===== src/rtl/stopwatch_ctrl.sv =====
// Front-panel controller for the hh:mm:ss:xx stopwatch/countdown counter.
// Conditions four raw keys and turns them into one-cycle counter pulses, run state and a buzzer.
module stopwatch_ctrl #(
   parameter int DEBOUNCE_TICKS = 2,
   parameter int REPEAT_DELAY   = 50,
   parameter int REPEAT_RATE    = 10,
   parameter int BEEP_TICKS     = 200
) (
   input  logic clk_100Hz,
   input  logic rst_n,
   input  logic key_ss,
   input  logic key_mode,
   input  logic key_sel,
   input  logic key_inc,
   input  logic time_zero,
   output logic start,
   output logic stop,
   output logic min_inc,
   output logic hour_inc,
   output logic countdown_mode,
   output logic sel_hour,
   output logic running,
   output logic buzzer
);

   localparam int K_SS   = 0;
   localparam int K_MODE = 1;
   localparam int K_SEL  = 2;
   localparam int K_INC  = 3;

   localparam logic [7:0] DB_LAST   = 8'(DEBOUNCE_TICKS - 1);
   localparam logic [7:0] RPT_DELAY = 8'(REPEAT_DELAY);
   localparam logic [7:0] RPT_RATE  = 8'(REPEAT_RATE);
   localparam logic [7:0] BEEP_LOAD = 8'(BEEP_TICKS);

   typedef enum logic [1:0] {IDLE, RUN, PAUSE, ALARM} state_t;

   logic [3:0] raw, sync_a, sync_b, deb, deb_d, armed, press;
   logic [7:0] db_cnt [4];
   logic [1:0] settle;

   assign raw   = {key_inc, key_sel, key_mode, key_ss};
   assign press = deb & ~deb_d & armed;

   // A key held through reset must be seen released once before it can produce a press.
   always_ff @(posedge clk_100Hz or negedge rst_n) begin
      if (!rst_n) begin
         sync_a <= '0;
         sync_b <= '0;
         deb    <= '0;
         deb_d  <= '0;
         armed  <= '0;
         settle <= '0;
         for (int i = 0; i < 4; i++) db_cnt[i] <= '0;
      end else begin
         // NOTE: non-blocking assignments make every flop sample pre-edge values, so sync_a -> sync_b is a real two-stage chain.
         sync_a <= raw;
         sync_b <= sync_a;
         deb_d  <= deb;
         settle <= {settle[0], 1'b1};
         for (int i = 0; i < 4; i++) begin
            if (sync_b[i] == deb[i]) begin
               db_cnt[i] <= '0;
            end else if (db_cnt[i] >= DB_LAST) begin
               deb[i]    <= sync_b[i];
               db_cnt[i] <= '0;
            end else begin
               db_cnt[i] <= db_cnt[i] + 8'd1;
            end
            if (settle[1] && !sync_b[i]) armed[i] <= 1'b1;
         end
      end
   end

   state_t     state, state_n;
   logic       tz_q;
   logic [7:0] beep_cnt, beep_n;
   logic [7:0] rpt_cnt, rpt_cnt_n;
   logic       rpt_slow, rpt_slow_n, rpt_armed, rpt_armed_n;
   logic       start_n, stop_n, min_n, hour_n, mode_n, sel_n;
   logic       rpt_fire, inc_fire;

   always_ff @(posedge clk_100Hz or negedge rst_n) begin
      if (!rst_n) begin
         state          <= IDLE;
         tz_q           <= 1'b0;
         beep_cnt       <= '0;
         rpt_cnt        <= '0;
         rpt_slow       <= 1'b0;
         rpt_armed      <= 1'b0;
         start          <= 1'b0;
         stop           <= 1'b0;
         min_inc        <= 1'b0;
         hour_inc       <= 1'b0;
         countdown_mode <= 1'b0;
         sel_hour       <= 1'b0;
      end else begin
         state          <= state_n;
         tz_q           <= time_zero;
         beep_cnt       <= beep_n;
         rpt_cnt        <= rpt_cnt_n;
         rpt_slow       <= rpt_slow_n;
         rpt_armed      <= rpt_armed_n;
         start          <= start_n;
         stop           <= stop_n;
         min_inc        <= min_n;
         hour_inc       <= hour_n;
         countdown_mode <= mode_n;
         sel_hour       <= sel_n;
      end
   end

   always_comb begin
      // NOTE: every signal gets a default before any branch; a path that leaves one unassigned would infer a latch.
      state_n     = state;
      start_n     = 1'b0;
      stop_n      = 1'b0;
      min_n       = 1'b0;
      hour_n      = 1'b0;
      mode_n      = countdown_mode;
      sel_n       = sel_hour;
      beep_n      = beep_cnt;
      rpt_cnt_n   = rpt_cnt;
      rpt_slow_n  = rpt_slow;
      rpt_armed_n = rpt_armed;
      inc_fire    = 1'b0;
      rpt_fire    = rpt_armed && deb[K_INC] && (rpt_cnt == (rpt_slow ? RPT_RATE : RPT_DELAY));

      // One key event per cycle, highest priority wins; a repeat tick ranks with key_inc.
      case (state)
         IDLE, PAUSE: begin
            if (press[K_SS]) begin
               if (!(countdown_mode && tz_q)) begin
                  state_n = RUN;
                  start_n = 1'b1;
               end
            end else if (press[K_MODE]) begin
               mode_n  = !countdown_mode;
               sel_n   = 1'b0;
               state_n = IDLE;
            end else if (press[K_SEL]) begin
               if (countdown_mode) sel_n = !sel_hour;
            end else if (press[K_INC] || rpt_fire) begin
               inc_fire = countdown_mode;
            end
         end
         RUN: begin
            if (countdown_mode && tz_q) begin
               state_n = ALARM;
               beep_n  = BEEP_LOAD;
            end else if (press[K_SS]) begin
               state_n = PAUSE;
               stop_n  = 1'b1;
            end
         end
         ALARM: begin
            if (beep_cnt <= 8'd1 || press != 4'b0000) state_n = PAUSE;
            else                                      beep_n  = beep_cnt - 8'd1;
         end
         default: state_n = IDLE;
      endcase

      if (inc_fire) begin
         min_n       = !sel_hour;
         hour_n      = sel_hour;
         rpt_armed_n = 1'b1;
         rpt_cnt_n   = 8'd1;
         rpt_slow_n  = !press[K_INC];
      end else if (rpt_armed && rpt_cnt != 8'hFF) begin
         rpt_cnt_n = rpt_cnt + 8'd1;
      end

      if (!deb[K_INC] || !mode_n || (sel_n != sel_hour) || !(state_n == IDLE || state_n == PAUSE)) begin
         rpt_armed_n = 1'b0;
         rpt_cnt_n   = '0;
         rpt_slow_n  = 1'b0;
      end
   end

   always_comb begin
      running = (state == RUN);
      buzzer  = (state == ALARM);
   end

endmodule

===== config.mk =====
export PLATFORM = asap7
export DESIGN_NAME = stopwatch_ctrl
export DESIGN_NICKNAME = d
export VERILOG_FILES = /design/src/rtl/stopwatch_ctrl.sv
export SDC_FILE = /design/constraint.sdc
export NUM_CORES = 1
export LEC_CHECK = 0
export BUFFER_PORTS_ARGS = -buffer_cell BUFx2_ASAP7_75t_R
export CORE_UTILIZATION = 59
export CORNER = BC
export CTS_CLUSTER_DIAMETER = 15
export DETAILED_ROUTE_END_ITERATION = 16
export PLACE_DENSITY_LB_ADDON = 0.08
export SLEW_MARGIN = 10
export SYNTH_ARGS = -nofsm -noshare
export SYNTH_HDL_FRONTEND = slang
export SYNTH_SLANG_ARGS = --single-unit
export TNS_END_PERCENT = 5

===== constraint.sdc =====
# times in ps, capacitances in fF
create_clock -name clk_100Hz -period 260 [get_ports clk_100Hz]
set_input_delay 26 -clock clk_100Hz [delete_from_list [all_inputs] [get_ports clk_100Hz]]
set_output_delay 26 -clock clk_100Hz [all_outputs]
set_load 1 [all_outputs]

After elaboration in Yosys (flattened, before gate mapping)
Cells that the tools add are included.

Input bits: 7. Flip-flop bits (word level): 81.

$lt $le $gt $ge: 5. Reductions and logical operators: 36. Multiplexer cells: 47. Bitwise gates (word level): 7. Equality and inequality tests: 13. $add $sub $neg: 6.

Operator list (count): 2-to-1 mux 8 bit (13); adder 8 x 1 -> 8 bit (second input constant) (5); >= comparator 8 x 1 -> 1 bit (second input constant) (4); 2-to-1 mux 1 bit (25); one-hot mux 8 bit (2 select lines) (1); 2-to-1 mux 2 bit (6); zero test 1 bit (10); AND 4 bit (2); == test 8 x 6 -> 1 bit (1); less-or-equal comparator 8 x 1 -> 1 bit (second input constant) (1); logical AND 1 bit (8); inequality test 8 bit (second input constant) (1); AND reduction 2 bit (4); subtractor 8 x 1 -> 8 bit (second input constant) (1); == test 2 bit (second input constant) (3); logical OR 1 bit (6); 2-to-1 mux 6 bit (1); one-hot mux 2 bit (3 select lines) (1); == test 1 bit (4); zero test 2 bit (2); inverter 1 bit (4); inverter 4 bit (1); nonzero test 2 bit (2); nonzero test 4 bit (1); other kinds (7) (7).

Longest topological paths before layout
Gate-level depths: netlist of the first run.

Word-level depth: 12. Gate-level depth with buffers: 6. Gate-level depth less buffers: 5.

Worst setup path before layout of the first run
OpenSTA, ideal clock, no wires.

Path type: register to register. Start: register state[0]. End: register rpt_slow. Cell stages (with the launch flop): 7. Slack: 48.1 ps. Arrival time: 205.9 ps. Library setup time: 5.9 ps. Path buffers: 1. Cell sequence: DFFASRHQNx1 -> OR2x6 -> AO221x2 -> OR3x2 -> OA211x2 -> BUFx6f -> OA211x2.

Cells in the longest elaborated chain, start to end: 8. Elaborated cells between the ends (all ways): 26. Classes of those cells: 5 x eq/ne; 11 x mux; 10 x reduce/logical.

RTL lines: start, declared (RTL line 75) `state_t state, state_n;`; start signal, assigned (RTL line 98) `state <= state_n;`; == test 2 bit (tied with other cells) (RTL line 130) `case (state)`; OR reduction 2 bit (tied with other cells) (RTL line 130); one-hot mux 2 bit (3 select lines) / 2-to-1 mux 1 bit (equally long branches) (RTL line 130); == test 2 bit (tied with other cells) (RTL line 173) `if (!deb[K_INC] || !mode_n || (sel_n != sel_hour) || !(state_n == IDLE || state_n == PAUSE)) begin`; logical OR 1 bit (RTL line 173); zero test 1 bit / logical OR 1 bit (equally long branches) (RTL line 173); logical OR 1 bit (RTL line 173); 2-to-1 mux 1 bit / nonzero test 2 bit (equally long branches); end signal, assigned (RTL line 102) `rpt_slow <= rpt_slow_n;`; end, declared (RTL line 79) `logic rpt_slow, rpt_slow_n, rpt_armed, rpt_armed_n;`.

Several ways; a longest one is shown, not always the timed one. A chain may end at the register's enable or synchronous reset.

Final worst setup path of the first run
Same ends and word-level chain as after synthesis.

==> summary.md, run 1 <==
| Metric | Value |
|---|---|
| Outcome | completed |
| Clock Pin Slew Worst Setup and Hold Paths | 32 ps |
| CTS tree | built |
| Sequential Power Share | 0.465 |
| Avg WL per Cell | between 1 and 1.5 um |
| Post-Synthesis Cell Area | between 30 and 40 um^2 |
| Drt total wl | ~530 um |
| Clock Skews | 4.91 ps |
| Wl on M2 | around 220 um |
| Setup crit end kind | flip-flop |
| Flops & latches, synth | 53 |
| Drt initial violations | 25 |
| Placer congestion estimate | 0.573 |
| Max Clk Rate | around 4.5 GHz |
| Final setup viols | 0 |
| Cells on Worst Hold Path | 3 |
| Vias/cell | approximately 6.0 |
| DRC | 0 |
| Setup ws final | 37.2 ps |
| Multi-input logic area | 14.1 um^2 |
| Port bufs | 14 |
| First-pass GRT wire length | 890 um |
| Remaining Overflow, GRT | 0 |
| Num rows | 28 |
| Post-synth top area cell | DFFASRHQNx1 |
| Stages on worst setup path | 5 |
| Final Power | around 0.97 mW |
| Worst slew pin tran | approximately 170 ps |
| Filler Cell Count | 319 |
| Slowest cell on crit path | DFFASRHQNx1 |
| Routed Antenna Nets | 0 |
| CP delay by family, top | compound AO/OA/AOI/OAI gates |
| Core box area | ~59 um^2 |
| Largest net degree at the start of global routing | between 50 and 60 |
| Cell Area, Placed | 40.9 um^2 |
| CP dominant cell by count | OA211x2 |
| Sw frac | 0.375 |
| Design area | between 40 and 50 um^2 |
| Period utilization | 0.857 |
| Psw | 0.364 mW |
| Fin util | 0.721 |
| Cell Pwr Density | 22900 nW/um^2 |
| Slew headroom | 0.469 |
| Die width | roughly 10 um |
| Die Y | roughly 10 um |
| WP data arrival | approximately 260 ps |
| Warnings from Yosys | 1 |
| # IOs | 15 |
| Root Driver | BUFx2 |
| CP Max Fanout | 10 |
| Area grow syn2layout | 17.3% |
| Clock share of power | 0.147 |
| Gate Count Post-Synth | between 200 and 250 |
| Top cells by area, synth | DFFASRHQNx1 56%, INVx1 4.6%, AND2x2 3.9% |
| Worst-path cell chain | OR2x6 > AO221x2 > OR3x2 > OA211x2 > OA211x2 |
| Number of buffers and inverters on the critical path | 0 |
| Synth top area share | 0.556 |
| Die area | slightly below 100 um^2 |
| CP max stage delay | between 60 and 70 ps |
| H-tree depth | 2 |
| Logic pwr share | 0.389 |
| Peak supply drop | roughly 5.3 mV |
| Clock Latency Late Sink | approximately 42 ps |
| Via count | approximately 2200 |
| Share of layout cells above drive strength 1 | 0.285 |
| 1st-pass router iterations | 4 |
| Max cap viols | 0 |
| Postcts setup bufs | 0 |
| Fin. Hold Viols | 0 |
| Sequential cell area fraction in the yosys report | 0.556 |
| Synth unique cells | 36 |
| Syn Area/Cell | around 0.16 um^2 |
| Vias in the first global route | 1983 |
| Wire length on M4 | 40 um |
| Total track usage | 0.0705 |
| Lkg Pwr | about 19 nW |
| Async SR Flop Fraction | 1.00 |
| Top_reg_cell synth | DFFASRHQNx1 |
| Wire length on M3 | approximately 260 um |
| Worst slack, placed | ~43 ps |
| WP data required | roughly 300 ps |
| DP Wirelength | ~390 um |
| Sum Neg Setup Slack | 0 ps |
| Clk buf depth | 2 |
| Crit Path Class | reg -> reg |
| Clk sinks | between 50 and 60 |
| Internal | around 0.61 mW |
| Uppermost layer routed | M5 |
| Worst hold path type | in -> reg |
| Ant. Diodes | 0 |
| RSZ-0062 raised after global routing | false |
| Starting density of the core | 0.615 |
| Tmin final | between 200 and 250 ps |
| Num CTS Buffers | 5 |
| Startpoint type of the worst setup path | flip-flop |
| Register area | 20.1 um^2 |
| R2R depth | 5 |
| Slew Limit Fails | 0 |
| Nets | approximately 320 |
-- timing repair --
item / CTS / global route
hold buffers: 10 / 1
gates resized for setup: 0 / 0
endpoints found under the hold margin: 5 / 1
-- logic make-up after synthesis --
family | after synthesis | synth area share
flops | 53 | 0.556
xor+xnor | 10 | 0.0444
buf+inv | 40 | 0.0520
compound gates | 41 | 0.137
other cells | 1 | 0.00121
simple gates | 80 | 0.209
-- final cells by class --
class / instances / area share
Clock buffer: 7 / 0.0144
Clock inverter: 1 / 0.00172
Inverter: 38 / 0.0392
Multi-Input combinational cell: 131 / 0.334
Sequential cell: 53 / 0.474
Tap cell: 56 / 0.0385
Tie cell: 54 / 0.0557
Timing Repair Buffer: 25 / 0.0430
-- per-stage QoR --
stage | hold WS (ps) | std cells
2_1_floorplan | 9.10 | 278
3_3_place_gp | 27.0 | 346
3_5_place_dp | 27.1 | 346
4_1_cts | 1.96 | 364
5_1_grt | 0.391 | 365
6_report | 3.54 | 365
-- layer usage --
| metal | vias to the layer above | GRT usage |
|---|---|---|
| M1 | 856 | - |
| M2 | 1219 | 0.174 |
| M3 | 94 | 0.135 |
| M4 | 8 | 0.0221 |
| M5 | 0 | 0.0169 |
| M6 | 0 | 0 |
| M7 | - | 0 |
-- cells in the final DEF (no fill, tap or decap), types with 11 or more instances in the layout --
cell type and count:
OR3x1 11, AND2x2 16, AND3x1 12, OA21x2 11, DFFASRHQNx1 53, BUFx2 31
TIEHIx1 54, NAND2x1 11, INVx1 38
-- flip-flops by register name, indices dropped and copies added (netlist names), 2 cells and up --
signal and cells:
armed 4, beep_cnt 8, db_cnt 4, deb 4, deb_d 4, rpt_cnt 8, settle 2, state 2
sync_a 4, sync_b 4
-- tightest hold or removal path, delay by kind of cell --
kind | cells | cell delay, ps
buf+inv | 3 | 34
-- power by group through the flow --
| stage | registers, mW | logic (mW) | clock network (mW) |
|---|---|---|---|
| after floorplan | 0.448 | 0.336 | 0 |
| after global placement | 0.458 | 0.369 | 0 |
| after detailed placement | 0.459 | 0.372 | 0 |
| after CTS | 0.451 | 0.377 | 0.146 |
| after global routing | 0.458 | 0.394 | 0.153 |
| final | 0.451 | 0.378 | 0.142 |
-- cell usage after synthesis (2+ instances only) --
master       count
DFFASRHQNx1     53
INVx1           38
AND2x2          16
AND3x1          12
NAND2x1         11
OA21x2          11
OR3x1           11
NOR2x1           8
OAI21x1          8
OR2x2            6
XNOR2x2          5
XOR2x2           5
AO21x1           4
AOI21x1          4
OA211x2          4
OR5x1            4
AND4x1           2
AND4x2           2
AOI22x1          2
OAI22x1          2
OR4x1            2
-- worst paths after layout --
path / start / to / slack, ps
max: state[0] / rpt_slow / 37
min: key_inc / sync_a[3] / 4
max reg2reg: state[0] / rpt_slow / 37
min reg2reg: sync_a[3] / sync_b[3] / 32
max in group asynchronous: rst_n / beep_cnt[3] / 210
min in group asynchronous: rst_n / sync_a[3] / 11
Note: power is estimated with default switching activity, not from simulation.
==> run 2, diff against run 1 <==
--- a/config.mk
+++ b/config.mk
@@ -10,7 +10,8 @@
 export CORNER = BC
 export CTS_CLUSTER_DIAMETER = 15
 export DETAILED_ROUTE_END_ITERATION = 16
-export PLACE_DENSITY_LB_ADDON = 0.08
+export PLACE_DENSITY = 0.82
+export SKIP_CTS_REPAIR_TIMING = 1
 export SLEW_MARGIN = 10
 export SYNTH_ARGS = -nofsm -noshare
 export SYNTH_HDL_FRONTEND = slang
==> run 2 against run 1 <==
Against the previous run: non-clock buffer count decreased by 1; global-route usage decreased by 0.27 points; first-iteration DRC count increased by 110%; flip-flop and latch count unchanged; final cell count decreased by 0.27%; combinational power about the same; design area increased by 0.34%; via count decreased by 0.78%; wire length decreased by 1.3%; count of clock-buffer cells in the layout increased by 1; setup slack improved by 0.29 ps; core utilization increased by 0.25 points; critical path type unchanged; critical endpoint unchanged; largest cell class unchanged; largest power group unchanged; highest routed layer unchanged.
==> summary.md, run 2 (synthesized netlist as in run 1, its figures left out) <==
| Metric | Value |
|---|---|
| Setup crit end kind | flip-flop |
| Outcome | completed |
| Final setup viols | 0 |
| Core box area | roughly 59 um^2 |
| Nets | between 300 and 400 |
| Crit Path Class | reg -> reg |
| Slew Limit Fails | 0 |
| WP data required | about 300 ps |
| Vias/cell | 5.93 |
| CP delay by family, top | compound AO/OA/AOI/OAI gates |
| Max Clk Rate | roughly 4.5 GHz |
| Largest net degree at the start of global routing | between 50 and 60 |
| DRC | 0 |
| Peak supply drop | between 5 and 6 mV |
| First-pass GRT wire length | 857 um |
| Register area | around 20 um^2 |
| Die area | just under 100 um^2 |
| Avg WL per Cell | roughly 1.4 um |
| CP max stage delay | 63 ps |
| H-tree depth | 2 |
| Sum Neg Setup Slack | 0 ps |
| Via count | approximately 2200 |
| Number of buffers and inverters on the critical path | 0 |
| WP data arrival | between 200 and 300 ps |
| # IOs | 15 |
| Drt initial violations | 53 |
| GR peak layer | M2 |
| Worst slew pin tran | 164 ps |
| 1st-pass router iterations | 3 |
| Num CTS Buffers | 5 |
| Grt M2 use | 0.164 |
| Vias in the first global route | 1908 |
| Starting density of the core | 0.615 |
| DP Wirelength | around 400 um |
| Cell Pwr Density | ~24000 nW/um^2 |
| Slew headroom | 0.487 |
| Slowest cell on crit path | DFFASRHQNx1 |
| Area grow syn2layout | 17.7% |
| RSZ-0062 raised after global routing | false |
| Total track usage | 0.0678 |
| Die Y | between 9 and 10 um |
| Clk buf depth | 2 |
| Ant. Diodes | 0 |
| Fin. Hold Viols | 0 |
| Clock Pin Slew Worst Setup and Hold Paths | approximately 33 ps |
| Worst-path cell chain | OR2x6 > AO221x2 > OR3x2 > OA211x2 > OA211x2 |
| Port bufs | 14 |
| Num rows | 28 |
| CTS tree | built |
| Root Driver | BUFx2 |
| Fin Hold WS | ~2.8 ps |
| Commonest non-fill, non-tap cell in the layout | TIEHIx1 |
| Placer congestion estimate | around 0.54 |
| GR Util M3 | 0.132 |
| Max cap viols | 0 |
| Startpoint type of the worst setup path | flip-flop |
| Clock Skews | around 5.3 ps |
| Period utilization | 0.856 |
| Clk sinks | 53 |
| Filler Cell Count | approximately 290 |
| Fin util | 0.724 |
| Clock Latency Late Sink | approximately 43 ps |
| Share of layout cells above drive strength 1 | 0.282 |
| CP dominant cell by count | OA211x2 |
| CP Max Fanout | 10 |
| M4 Resource Use GR | 0.0225 |
| Worst hold path type | in -> reg |
| Tmin final | between 200 and 250 ps |
| Routed Antenna Nets | 0 |
| Multi-input logic area | 14.1 um^2 |
| Biggest regs | beep_cnt (8), rpt_cnt (8) |
| Die width | 9.83 um |
| Commonest cells after routing, fill and taps aside | 54 x TIEHIx1, 53 x DFFASRHQNx1, 38 x INVx1 |
| Lkg Pwr | approximately 19 nW |
| Drt total wl | 518 um |
| Remaining Overflow, GRT | 0 |
-- run 2: cell types whose count changed in the layout (fill, tap and decap cells not counted) --
| cell | delta |
|---|---|
| INVx3 | -1 |
| BUFx2 | -1 |
| BUFx8 | -1 |
| BUFx12 | +2 |
-- run 2: where the power goes --
part           switching [mW]  total [mW]  internal [mW]
Clock                  0.0934       0.177         0.0838
Combinational           0.178       0.375          0.197
Sequential             0.0926       0.452          0.359
Total                   0.364        1.00          0.640
-- run 2: final timing paths --
| check | start | end | slack, ps | depth (start not counted) |
|---|---|---|---|---|
| setup / recovery | state[0] | rpt_slow | 38 | 5 |
| hold / removal | key_ss | sync_a[0] | 3 | 3 |
| setup reg to reg | state[0] | rpt_slow | 38 | 5 |
| hold reg to reg | settle[0] | settle[1] | 32 | 1 |
| max in group asynchronous | rst_n | deb[1] | 215 | 1 |
| min in group asynchronous | rst_n | settle[0] | 9 | 1 |
-- run 2: tightest hold or removal path, stage by stage --
cell and delay (ps):
BUFx2 10, BUFx2 12, BUFx2 12
-- run 2: cell type report --
cell class              count  share of cell area
clock buffers               8              0.0212
inverters                  38              0.0391
multi-input cells         131               0.332
flip-flops and latches     53               0.472
well taps                  56              0.0384
tie cells                  54              0.0555
repair buffers             24              0.0411
-- run 2: routing by layer --
metal,wire length [um],share of wire
M2,203,0.39
M3,269,0.52
M4,38,0.073
M5,6,0.012
M6,0,0
M7,0,0
-- run 2: through the flow --
stage | power (mW) | cells | instance area [um^2] | setup slack (ps)
6_report | 1.00 | 364 | 42.5 | 37.5
5_1_grt | 1.04 | 364 | 42.5 | 33.3
4_1_cts | 1.00 | 354 | 41.8 | 38.6
3_5_place_dp | 0.831 | 346 | 40.9 | 42.2
3_3_place_gp | 0.825 | 346 | 40.9 | 45.1
2_1_floorplan | 0.783 | 278 | 38.5 | 48.1
==> run 3, diff against run 2 <==
--- a/config.mk
+++ b/config.mk
@@ -10,7 +10,7 @@
 export CORNER = BC
 export CTS_CLUSTER_DIAMETER = 15
 export DETAILED_ROUTE_END_ITERATION = 16
-export PLACE_DENSITY = 0.82
+export PLACE_DENSITY = 0.79
 export SKIP_CTS_REPAIR_TIMING = 1
 export SLEW_MARGIN = 10
 export SYNTH_ARGS = -nofsm -noshare
==> run 3 against run 2 <==
Against the previous run: design area down 0.38%; via count up 2.3%; setup slack better by 2.9 ps; core utilization down 0.27 points; first-iteration DRC count down 34%; global-route usage up 0.16 points; clock power down 14%; largest cell class unchanged.
==> summary.md, run 3 (synthesized netlist as in run 1, its figures left out) <==
| Metric | Value |
|---|---|
| Cells on Worst Hold Path | 3 |
| Startpoint type of the worst setup path | flip-flop |
| Share of layout cells above drive strength 1 | 0.282 |
| Largest net degree at the start of global routing | 54 |
| Worst slack, placed | roughly 42 ps |
| Commonest cells after routing, fill and taps aside | 54 x TIEHIx1, 53 x DFFASRHQNx1, 38 x INVx1 |
| WP data arrival | roughly 260 ps |
| Drt initial violations | 35 |
| Lkg Pwr | 19.2 nW |
| Via count | between 2000 and 2500 |
| Worst Setup SP | state[0] |
| Die width | slightly below 10 um |
| WP data required | ~300 ps |
| Clock Latency Late Sink | 42 ps |
| Peak supply drop | 5.01 mV |
| Total track usage | 0.0694 |
| Commonest non-fill, non-tap cell in the layout | TIEHIx1 |
| Remaining Overflow, GRT | 0 |
| Clock Pin Slew Worst Setup and Hold Paths | around 34 ps |
| DP Wirelength | 400 um |
| Die Y | around 9.8 um |
| Worst hold path type | in -> reg |
| Biggest regs | beep_cnt (8), rpt_cnt (8) |
| Tmin final | about 220 ps |
| CTS tree | built |
| Max cap viols | 0 |
| CP Max Fanout | 10 |
| Vias/cell | 6.07 |
| FF-to-FF setup slack | approximately 40 ps |
| Max Clk Rate | roughly 4.6 GHz |
| Crit Path Class | reg -> reg |
| Nets | 314 |
| Outcome | completed |
| Drt total wl | 530 um |
| # IOs | 15 |
| Placer congestion estimate | between 0.5 and 0.6 |
| H-tree depth | 2 |
| DRC | 0 |
| Period utilization | 0.845 |
| Num CTS Buffers | 5 |
| Starting density of the core | 0.615 |
| Vias in the first global route | 1958 |
| Sum Neg Setup Slack | 0 ps |
| Port bufs | 14 |
| Reg2reg end | rpt_slow |
| Clk sinks | 53 |
| 1st-pass router iterations | 4 |
| Clock Skews | ~4 ps |
| Fin util | 0.721 |
| First-pass GRT wire length | 878 um |
| Routed Antenna Nets | 0 |
| Setup ws final | between 40 and 50 ps |
| Critical Path Sink | rpt_slow |
| Area grow syn2layout | 17.2% |
| Ant. Diodes | 0 |
| Clk buf depth | 2 |
| Root Driver | BUFx2 |
| Slew Limit Fails | 0 |
| R2R depth | 5 |
| RSZ-0062 raised after global routing | false |
| Fin. Hold Viols | 0 |
| R2R Path Start | state[0] |
| Die area | a little under 100 um^2 |
| Num rows | 28 |
| Core box area | between 50 and 60 um^2 |
| Avg WL per Cell | roughly 1.5 um |
| Slew headroom | 0.468 |
| Final setup viols | 0 |
| Cell Pwr Density | roughly 23000 nW/um^2 |
| Setup crit end kind | flip-flop |
| Worst slew pin tran | between 150 and 200 ps |
run 3: cell types whose count changed in the layout (fill, tap and decap cells not counted):
cell / previous run / this run
BUFx12: 2 / 1
BUFx2: 30 / 29
INVx3: 0 / 2
run 3: cell type report:
type	instances	area [um^2]
Multi-Input combinational cell	131	14.1
Clock buffer	6	0.598
Inverter	38	1.66
Sequential cell	53	20.1
Timing Repair Buffer	24	1.75
Tap cell	56	1.63
Clock inverter	2	0.146
Tie cell	54	2.36
Fill cell	303	16.4
run 3: report_power, final:
group / switching, mW / internal (mW)
clock: 0.0954 / 0.0573
sequential: 0.0923 / 0.359
combinational: 0.180 / 0.197
run 3: worst min-delay path by stage:
| stage | slack, ps | end | from |
|---|---|---|---|
| 4_1_cts | -22 | sync_a[3] | key_inc |
| 2_1_floorplan | 9 | armed[0] | rst_n |
| 6_report | 3 | sync_a[3] | key_inc |
| 3_3_place_gp | 27 | sync_a[1] | key_mode |
| 3_5_place_dp | 27 | tz_q | time_zero |
| 5_1_grt | 0.2 | sync_a[0] | key_ss |
run 3: through the flow:
stage / hold WS [ps] / std cells / cell area, um^2 / total power, mW
after floorplan: 9.10 / 278 / 38.5 / 0.783
after global placement: 27.1 / 346 / 40.9 / 0.826
after detailed placement: 27.1 / 346 / 40.9 / 0.832
after CTS: -22.2 / 354 / 41.7 / 0.982
after global routing: 0.241 / 364 / 42.4 / 1.02
final: 2.80 / 364 / 42.4 / 0.981
run 3: metal layers:
metal | vias up | track usage | wire, um
M2 | 1237 | 0.167 | 204
M7 | - | 0 | 0
M3 | 109 | 0.135 | 266
M5 | 0 | 0.0208 | 10
M6 | 0 | 0 | 0
M4 | 9 | 0.0196 | 49
M1 | 854 | - | -
run 3: critical path, cell delays in order (launching register included):
cell         delay (ps)
DFFASRHQNx1          64
OR2x6                26
AO221x2              30
OR3x2                30
OA211x2              38
OA211x2              31
